**config.mk**
```make
export PLATFORM = asap7
export DESIGN_NAME = seg7_scan_decoder
export DESIGN_NICKNAME = d
export VERILOG_FILES = /design/src/rtl/seg7_scan_decoder.sv
export SDC_FILE = /design/constraint.sdc
export NUM_CORES = 1
export LEC_CHECK = 0
export ABC_AREA = 1
export BUFFER_PORTS_ARGS = -buffer_cell BUFx2_ASAP7_75t_R
export CAP_MARGIN = 20
export CORE_MARGIN = 2
export CORE_UTILIZATION = 55
export CORNER = BC
export DETAILED_ROUTE_END_ITERATION = 8
export GPL_TIMING_DRIVEN = 0
export PLACE_DENSITY_LB_ADDON = 0.05
export SYNTH_ARGS = -nofsm -noshare
export SYNTH_HDL_FRONTEND = slang
export SYNTH_SLANG_ARGS = --single-unit
```
**constraint.sdc**
```tcl
# times in ps, capacitances in fF
create_clock -name clk -period 280 [get_ports clk]
set_input_delay 42 -clock clk [delete_from_list [all_inputs] [get_ports clk]]
set_output_delay 42 -clock clk [all_outputs]
set_load 1 [all_outputs]
```
**src/rtl/seg7_scan_decoder.sv**
```systemverilog
// Receive-side decoder for a multiplexed active-low 7-segment bus: filters scan
// transitions, decodes each stable digit and reassembles full scans into frames.
module seg7_scan_decoder #(
  parameter int NDIG          = 4,
  parameter int STABLE_CYCLES = 4
) (
  input  logic                  clk,
  input  logic                  rst,
  input  logic [6:0]            seg,
  input  logic [NDIG-1:0]       an,
  output logic [4*NDIG-1:0]     hex_out,
  output logic [NDIG-1:0]       blank_out,
  output logic                  frame_done,
  output logic                  code_err
);

  localparam int CNT_W = (STABLE_CYCLES > 2) ? $clog2(STABLE_CYCLES) : 1;
  localparam logic [CNT_W-1:0] CNT_MAX = CNT_W'(STABLE_CYCLES - 1);

  typedef enum logic [1:0] {
    WAIT_SYNC = 2'd0,
    COLLECT   = 2'd1,
    DONE      = 2'd2
  } state_t;

  // Returns {err, blank, value}; blank and err both force value to zero.
  function automatic logic [5:0] f_decode(input logic [6:0] s);
    case (s)
      7'h40:   return {2'b00, 4'h0};
      7'h79:   return {2'b00, 4'h1};
      7'h24:   return {2'b00, 4'h2};
      7'h30:   return {2'b00, 4'h3};
      7'h19:   return {2'b00, 4'h4};
      7'h12:   return {2'b00, 4'h5};
      7'h02:   return {2'b00, 4'h6};
      7'h78:   return {2'b00, 4'h7};
      7'h00:   return {2'b00, 4'h8};
      7'h10:   return {2'b00, 4'h9};
      7'h08:   return {2'b00, 4'hA};
      7'h03:   return {2'b00, 4'hB};
      7'h46:   return {2'b00, 4'hC};
      7'h21:   return {2'b00, 4'hD};
      7'h06:   return {2'b00, 4'hE};
      7'h0E:   return {2'b00, 4'hF};
      7'h7F:   return {2'b01, 4'h0};
      default: return {2'b11, 4'h0};
    endcase
  endfunction

  logic [6:0]         r_seg_p0, r_seg_p1;
  logic [NDIG-1:0]    r_an_p0, r_an_p1;
  logic [CNT_W-1:0]   r_cnt;
  logic               r_captured;
  state_t             r_state;
  state_t             w_state_next;
  logic [NDIG-1:0]    r_mask;
  logic [4*NDIG-1:0]  r_dig;
  logic [NDIG-1:0]    r_blk;
  logic [4*NDIG-1:0]  r_hex;
  logic [NDIG-1:0]    r_blank;
  logic               r_code_err;

  logic               w_same;
  logic [NDIG-1:0]    w_an_act;
  logic               w_onehot;
  logic               w_capture;
  logic [5:0]         w_dec;
  logic               w_accept;
  logic               w_frame_done;
  logic [4*NDIG-1:0]  w_dig_next;
  logic [NDIG-1:0]    w_blk_next;
  logic [NDIG-1:0]    w_mask_next;

  // Stage p0/p1: two-flop synchronizer, idle (all-ones) out of reset
  always_ff @(posedge clk or posedge rst) begin
    if (rst) begin
      r_seg_p0 <= '1;
      r_seg_p1 <= '1;
      r_an_p0  <= '1;
      r_an_p1  <= '1;
    end else begin
      r_seg_p0 <= seg;
      r_seg_p1 <= r_seg_p0;
      r_an_p0  <= an;
      r_an_p1  <= r_an_p0;
    end
  end

  // The sample about to become current is compared with the current one, so a
  // change is seen one edge earlier than a separate history register would.
  assign w_same    = ({r_an_p0, r_seg_p0} == {r_an_p1, r_seg_p1});
  assign w_an_act  = ~r_an_p1;
  assign w_onehot  = ($countones(w_an_act) == 1);
  assign w_capture = w_same && (r_cnt == CNT_MAX) && !r_captured && w_onehot;
  assign w_dec     = f_decode(r_seg_p1);

  // Stability filter: saturating run-length counter, one capture per run
  always_ff @(posedge clk or posedge rst) begin
    if (rst) begin
      r_cnt      <= '0;
      r_captured <= 1'b0;
    end else if (!w_same) begin
      r_cnt      <= '0;
      r_captured <= 1'b0;
    end else begin
      if (r_cnt != CNT_MAX) r_cnt <= CNT_W'(r_cnt + 1'b1);
      if (w_capture) r_captured <= 1'b1;
    end
  end

  always_ff @(posedge clk or posedge rst) begin
    if (rst) r_state <= WAIT_SYNC;
    else     r_state <= w_state_next;
  end

  always_comb begin
    w_state_next = r_state;
    case (r_state)
      WAIT_SYNC: if (w_capture && w_an_act[0]) w_state_next = COLLECT;
      COLLECT:   if (w_capture && (&(r_mask | w_an_act))) w_state_next = DONE;
      DONE:      w_state_next = COLLECT;
      default:   w_state_next = WAIT_SYNC;
    endcase
  end

  // Until the first digit 0 is seen, captures of other digits are discarded
  always_comb begin
    w_accept     = 1'b0;
    w_frame_done = 1'b0;
    case (r_state)
      WAIT_SYNC: w_accept = w_capture && w_an_act[0];
      COLLECT:   w_accept = w_capture;
      DONE:      w_frame_done = 1'b1;
      default:   w_accept = 1'b0;
    endcase
  end

  always_comb begin
    w_dig_next = r_dig;
    w_blk_next = r_blk;
    for (int i = 0; i < NDIG; i++) begin
      if (w_accept && w_an_act[i]) begin
        w_dig_next[4*i +: 4] = w_dec[3:0];
        w_blk_next[i]        = w_dec[4];
      end
    end
  end

  always_comb begin
    w_mask_next = r_mask;
    if (r_state == DONE)  w_mask_next = '0;
    else if (w_accept)    w_mask_next = r_mask | w_an_act;
  end

  // Frame snapshot is taken on the final capture edge so it is already valid
  // while frame_done is high.
  always_ff @(posedge clk or posedge rst) begin
    if (rst) begin
      r_mask     <= '0;
      r_dig      <= '0;
      r_blk      <= '1;
      r_hex      <= '0;
      r_blank    <= '1;
      r_code_err <= 1'b0;
    end else begin
      r_mask     <= w_mask_next;
      r_dig      <= w_dig_next;
      r_blk      <= w_blk_next;
      r_code_err <= w_capture && w_dec[5];
      if ((r_state == COLLECT) && (w_state_next == DONE)) begin
        r_hex   <= w_dig_next;
        r_blank <= w_blk_next;
      end
    end
  end

  assign hex_out    = r_hex;
  assign blank_out  = r_blank;
  assign frame_done = w_frame_done;
  assign code_err   = r_code_err;

endmodule
```
==> metrics.txt, run 1 <==
status complete, no violations; biggest area consumer among synthesized cells DFFASRHQNx1; CP cell instances XNOR2x2 -> NAND2x1 -> NOR2x2 -> NAND2x2 -> NOR3x2 -> NAND2x2 -> BUFx12f -> OAI21x1 -> NAND2x2; Synth Warn # 1; crit-path max FO 10; DRC viols 0; Routed WL per cell 1.567 microns; setup bufs post-CTS 0; period utilisation layout 92.57%; power density over cell area 8400 mW/mm^2; f_max 3858 MHz; routed wire length 962 microns; GP Congestion 0.5819; clock slew at reported path FFs 27 ps; most used cell, CP NAND2x2; CTS tree built; clk root buf BUFx2; final setup vio count 0; Arr. time, crit path 294 ps; Vias/cell 5.826; Psw 194.8 uW; hold_sp seg[1]; async set-reset flop share out of synthesis 100.0%; Clk network pwr share 43.2%; Clock Latency Late Sink 47 ps; Final Critical Period 259.2 ps; post-synthesis sequential area ratio 46.15%; global-route wire length before repair 1674 microns; Num CTS Buffers 9; peak supply drop 0.003093 V; crit path max-delay cell type DFFASRHQNx1; total power 593.0 uW; Top Ports 35; Slew headroom 66.68%; max-cap violations 0; clk buf depth 2; port bufs 34; Max Slew Vio Count 0; vias in the first global route 3406; Vias 3577; pre-CTS WS 27.53 ps; Worst setup startpoint r_an_p1[0]; Main synth FF type DFFASRHQNx1; Final ANT Viol Nets 0; top-area cell type share of the netlist area 46.15%; Switching Share 32.85%; diodes inserted 0; Pint 398.2 uW; most frequent cells after synthesis INVx1 (76), DFFASRHQNx1 (72), NOR2x1 (47); hold crit path type in -> reg; DIE HEIGHT 14.37 microns; H-tree depth 3; post-DP HPWL 765 microns; number of clock sinks 72; Yosys cell types 32; Logic pwr share 15.0%; Core ar. 103.0 sq um; actual slew at the worst max-slew pin 106.6 ps; hold_ws 4.269 ps; WS Path Type reg -> reg; count leader, synth INVx1; Die ar. 206.5 sq um; Critical Path RT 314 ps; total negative slack 0 ps; Total GRT Usage 6.096%; top cells by area, synth DFFASRHQNx1 (46%), OAI21x1 (7.7%), NOR2x1 (7.0%); CP max stage delay 60 ps; Reg power frac 41.8%; initial drt markers 125; Syn Area/Cell 0.1490 sq um; RSZ-0062 raised after global routing no; largest net degree at the start of global routing 35; Mapped Area 59.14 sq um; Buffers & Inverters on Critical Path 1; FP Rows 37; dpl cells 578; drt pass-1 iters 2; min setup slack post-route 20.79 ps; die span in x 14.37 microns; Critical Path Sink Type register; proportion of layout cells with a drive suffix above 1 24.44%; synth-to-layout area growth 19.38%; Final nets 548; Synth Register Bits 72; Final Hold Fails 0; Setup crit start kind register; beginning of the worst register-to-register path r_an_p1[0]; GR Overflow Total 0; post-route insts no fill 614; clk_skew 4.653 ps; cell family with most CP delay simple AND/OR/NAND/NOR gates; Starting Density 57.39%; leakage 34.22 nW; Post-Synthesis Cells 397
-- cell type report --
| cell class | count | area [sq um] |
|---|---|---|
| Clock buffer | 15 | 1.516 |
| Sequential cell | 72 | 27.29 |
| Inverter | 81 | 3.630 |
| Timing Repair Buffer | 56 | 4.578 |
| Multi-Input combinational cell | 232 | 26.36 |
| Clock inverter | 1 | 0.08748 |
| Tie cell | 72 | 3.149 |
| Buffer | 11 | 1.823 |
| Tap cell | 74 | 2.158 |
| Fill cell | 574 | 32.44 |
-- stage by stage --
| stage | utilization (%) | cell area (sq um) |
|---|---|---|
| floorplan | - | 62.24 |
| CTS | 67.88 | 69.94 |
| detailed placement | 65.54 | 67.53 |
| global placement | 64.91 | 66.88 |
| finish | 68.52 | 70.60 |
| global route | 68.52 | 70.60 |
-- power by group through the flow --
stage               logic (mW)  clock network [mW]  registers, mW
floorplan               0.0693                   0          0.256
global placement        0.0782                   0          0.256
detailed placement      0.0831                   0          0.256
CTS                     0.0864               0.259          0.248
global route            0.0941               0.273          0.248
finish                  0.0891               0.256          0.248
-- repair_timing --
item | CTS | global route
endpoints found under the hold margin | 11 | 10
gates resized for setup | 0 | 0
hold buffers | 11 | 9
-- worst paths after layout --
check,endpoint,slack (ps),cells after the start
worst max-delay path,blank_out[1],21,9
worst min-delay path,r_seg_p0[1],4,2
max in group asynchronous,blank_out[3],170,5
min in group asynchronous,hex_out[1],15,3
worst max register to register,blank_out[1],21,9
worst min register to register,r_seg_p1[5],37,1
-- cells by family (layout without fill, tap and decap cells) --
group | after synthesis | in the layout | synth area share [%]
AOI/OAI and AO/OA | 91 | 91 | 17.18
and+or+nand+nor | 128 | 128 | 23.69
xor gates and xnor gates | 13 | 13 | 3.698
other | 1 | 72 | 0.07396
buffers and inverters | 92 | 164 | 9.196
DFF | 72 | 72 | 46.15
-- placed cells by master, fill, tap and decap left out, types with 2 or more instances in the layout --
cell type    netlist  final
NOR3x2             3      3
BUFx12f            4      4
OA21x2             6      6
INVx2              5      6
BUFx3              2      2
XNOR2x2            6      6
BUFx12             0      2
AOI21x1           25     25
TIEHIx1            1     72
AOI22x1            2      2
AND3x1             3      3
XNOR2x1            4      4
NOR3x1             5      5
AND2x2            10     10
XOR2x1             3      3
BUFx6f             2      2
NAND2x2           11     11
BUFx2              1     67
OAI21x1           39     39
NOR2x1            47     47
NOR2x2             2      2
NAND3x1            6      6
AO21x1            17     17
BUFx16f            0      2
BUFx4f             2      2
DFFASRHQNx1       72     72
NAND2x1           35     35
NAND3x2            3      3
INVx1             76     75
-- sequential cells by signal, indices dropped and copies added (netlist names) --
name	count
r_captured	1
r_dig	16
r_state	2
code_err	1
r_an_p1	4
r_an_p0	4
blank_out	4
r_blk	4
r_cnt	2
hex_out	16
r_seg_p1	7
r_seg_p0	7
r_mask	4
-- worst reg2reg max path, delay by kind of cell (launching register included) --
family | cells | stage delay (ps)
flip-flops | 1 | 60
AND/OR/NAND/NOR | 6 | 118
buffers and inverters | 1 | 24
XOR/XNOR | 1 | 30
AO/OA/AOI/OAI | 1 | 14
-- layer usage --
layer  GRT usage [%]  up-vias  routed length (microns)
M1                 -     1406                        -
M2             13.29     2005                      361
M3             12.72      139                      514
M4             1.866       27                       66
M5             1.773        0                       19
M6                 0        0                        0
M7                 0        -                        0
No activity file was read; power rests on OpenSTA's default activity.
==> inputs of run 2 (changes only) <==
--- a/config.mk
+++ b/config.mk
@@ -13,7 +13,7 @@
 export CORNER = BC
 export DETAILED_ROUTE_END_ITERATION = 8
 export GPL_TIMING_DRIVEN = 0
-export PLACE_DENSITY_LB_ADDON = 0.05
+export PLACE_DENSITY = 0.85
 export SYNTH_ARGS = -nofsm -noshare
 export SYNTH_HDL_FRONTEND = slang
 export SYNTH_SLANG_ARGS = --single-unit
==> metrics.txt, run 2 (synthesis gave the netlist of run 1 again) <==
most frequent cells in the layout INVx1 (75), DFFASRHQNx1 (72), TIEHIx1 (72); post-DP HPWL 767.6 microns (+0.34%); initial drt markers 64 (-49%); Final Critical Period 257.3 ps (-1.943 ps); Routed WL per cell 1.592 microns (+1.6%); Die ar. 206.5 sq um (unchanged); Storage cell area 27.29 sq um (unchanged); H-tree depth 3 (unchanged); DRC viols 0 (unchanged); Final ANT Viol Nets 0 (unchanged); period utilisation layout 91.88% (-0.69 points); leakage 34.17 nW (-0.13%); crit-path max FO 10 (unchanged); die span in x 14.37 microns (unchanged); crit path max-delay cell type DFFASRHQNx1; GR Overflow Total 0 (unchanged); Top Ports 35 (unchanged); diodes inserted 0 (unchanged); most used cell, CP NAND2x2; CTS resizes 0 (unchanged); routed wire length 979 microns (+1.8%); cell family with most CP delay simple AND/OR/NAND/NOR gates; DIE HEIGHT 14.37 microns (unchanged); Buffers & Inverters on Critical Path 1 (unchanged); WS Path Type reg -> reg; port bufs 34 (unchanged); area of the multi-input gates 26.36 sq um (unchanged); Core ar. 103.0 sq um (unchanged); drt pass-1 iters 4 (+2); clk buf depth 2 (unchanged); Setup crit start kind register; CP cell instances XNOR2x2 -> NAND2x1 -> NOR2x2 -> NAND2x2 -> NOR3x2 -> NAND2x2 -> BUFx12f -> OAI21x1 -> NAND2x2; hold_ws 14.34 ps (+10.07 ps); setup bufs post-CTS 0 (unchanged); commonest non-fill, non-tap cell in the layout INVx1; Num CTS Buffers 9 (unchanged); proportion of layout cells with a drive suffix above 1 24.58% (+0.14 points); peak supply drop 0.003325 V (+7.5%); max-cap violations 0 (unchanged); Slew headroom 58.64% (-8.0 points); FP Rows 37 (unchanged); Max Slew Vio Count 0 (unchanged); Final Hold Fails 0 (unchanged); clk root buf BUFx2; final setup vio count 0 (unchanged); total negative slack 0 ps (unchanged); CTS tree built; largest net degree at the start of global routing 40 (+14%); Total GRT Usage 6.002% (-0.094 points); Starting Density 57.39% (unchanged); power density over cell area 8691 mW/mm^2 (+3.5%); status complete, no violations; Clock Latency Late Sink 48 ps (about the same); synth-to-layout area growth 19.36% (about the same); f_max 3887 MHz (+0.76%); RSZ-0062 raised after global routing no; # fillers 478 (-17%); global-route wire length before repair 1654 microns (-1.2%); clock slew at reported path FFs 26 ps (about the same); CP max stage delay 59 ps (about the same); actual slew at the worst max-slew pin 132.4 ps (+25.75 ps); Final nets 549 (+0.18%); Arr. time, crit path 293 ps (about the same); Vias 3596 (+0.53%); Critical Path Sink Type register; hold crit path type in -> reg; vias in the first global route 3532 (+3.7%); number of clock sinks 72 (unchanged); hold buffers post-CTS 11 (unchanged); Critical Path RT 315 ps (about the same); clk_skew 4.854 ps (+0.2005 ps); Vias/cell 5.847 (+0.37%); GP Congestion 0.5802 (-0.29%)
[run 2: path summary, 6_finish.rpt]
kind	from	endpoint	slack, ps	depth (start not counted)
worst min register to register	r_an_p0[0]	r_an_p1[0]	36	1
min in group asynchronous	rst	r_captured	22	2
worst max register to register	r_an_p1[0]	blank_out[1]	23	9
worst min-delay path	an[0]	r_an_p0[0]	14	3
max in group asynchronous	rst	blank_out[2]	166	3
worst max-delay path	r_an_p1[0]	blank_out[1]	23	9
[run 2: cell type report]
class,count,share of cell area [%]
Buffer,11,2.582
Clock buffer,13,2.169
Clock inverter,3,0.3305
Inverter,81,5.144
Multi-Input combinational cell,232,37.35
Sequential cell,72,38.67
Tap cell,74,3.057
Tie cell,72,4.462
Timing Repair Buffer,57,6.238
[run 2: per-layer routing]
layer | vias to the layer above | global-route usage (%) | wire (microns)
M7 | - | 0 | 0
M6 | 0 | 0 | 0
M5 | 0 | 1.561 | 17
M4 | 28 | 1.922 | 83
M3 | 172 | 13.24 | 542
M2 | 1988 | 12.30 | 336
M1 | 1408 | - | -
[run 2: metrics by stage]
| step | setup slack, ps | power [mW] | std cells | utilization (%) | area [sq um] |
|---|---|---|---|---|---|
| finish | 22.74 | 0.6134 | 615 | 68.50 | 70.58 |
| global route | 11.09 | 0.6347 | 615 | 68.50 | 70.58 |
| CTS | 23.53 | 0.6118 | 604 | 67.72 | 69.78 |
| detailed placement | 27.78 | 0.3367 | 577 | 65.23 | 67.21 |
| global placement | -43.57 | 0.3336 | 576 | 64.91 | 66.88 |
| floorplan | 15.13 | 0.3248 | 468 | - | 62.24 |
[run 2: power breakdown]
part	internal [mW]	switching [mW]
Sequential	0.242	0.00630
Combinational	0.0330	0.0550
Clock	0.137	0.140
[run 2: worst reg2reg max path: stages, from the launching register on]
cell and delay (ps):
DFFASRHQNx1 59, XNOR2x2 30, NAND2x1 13, NOR2x2 14, NAND2x2 16, NOR3x2 29, NAND2x2 39, BUFx12f 23
OAI21x1 13, NAND2x2 11
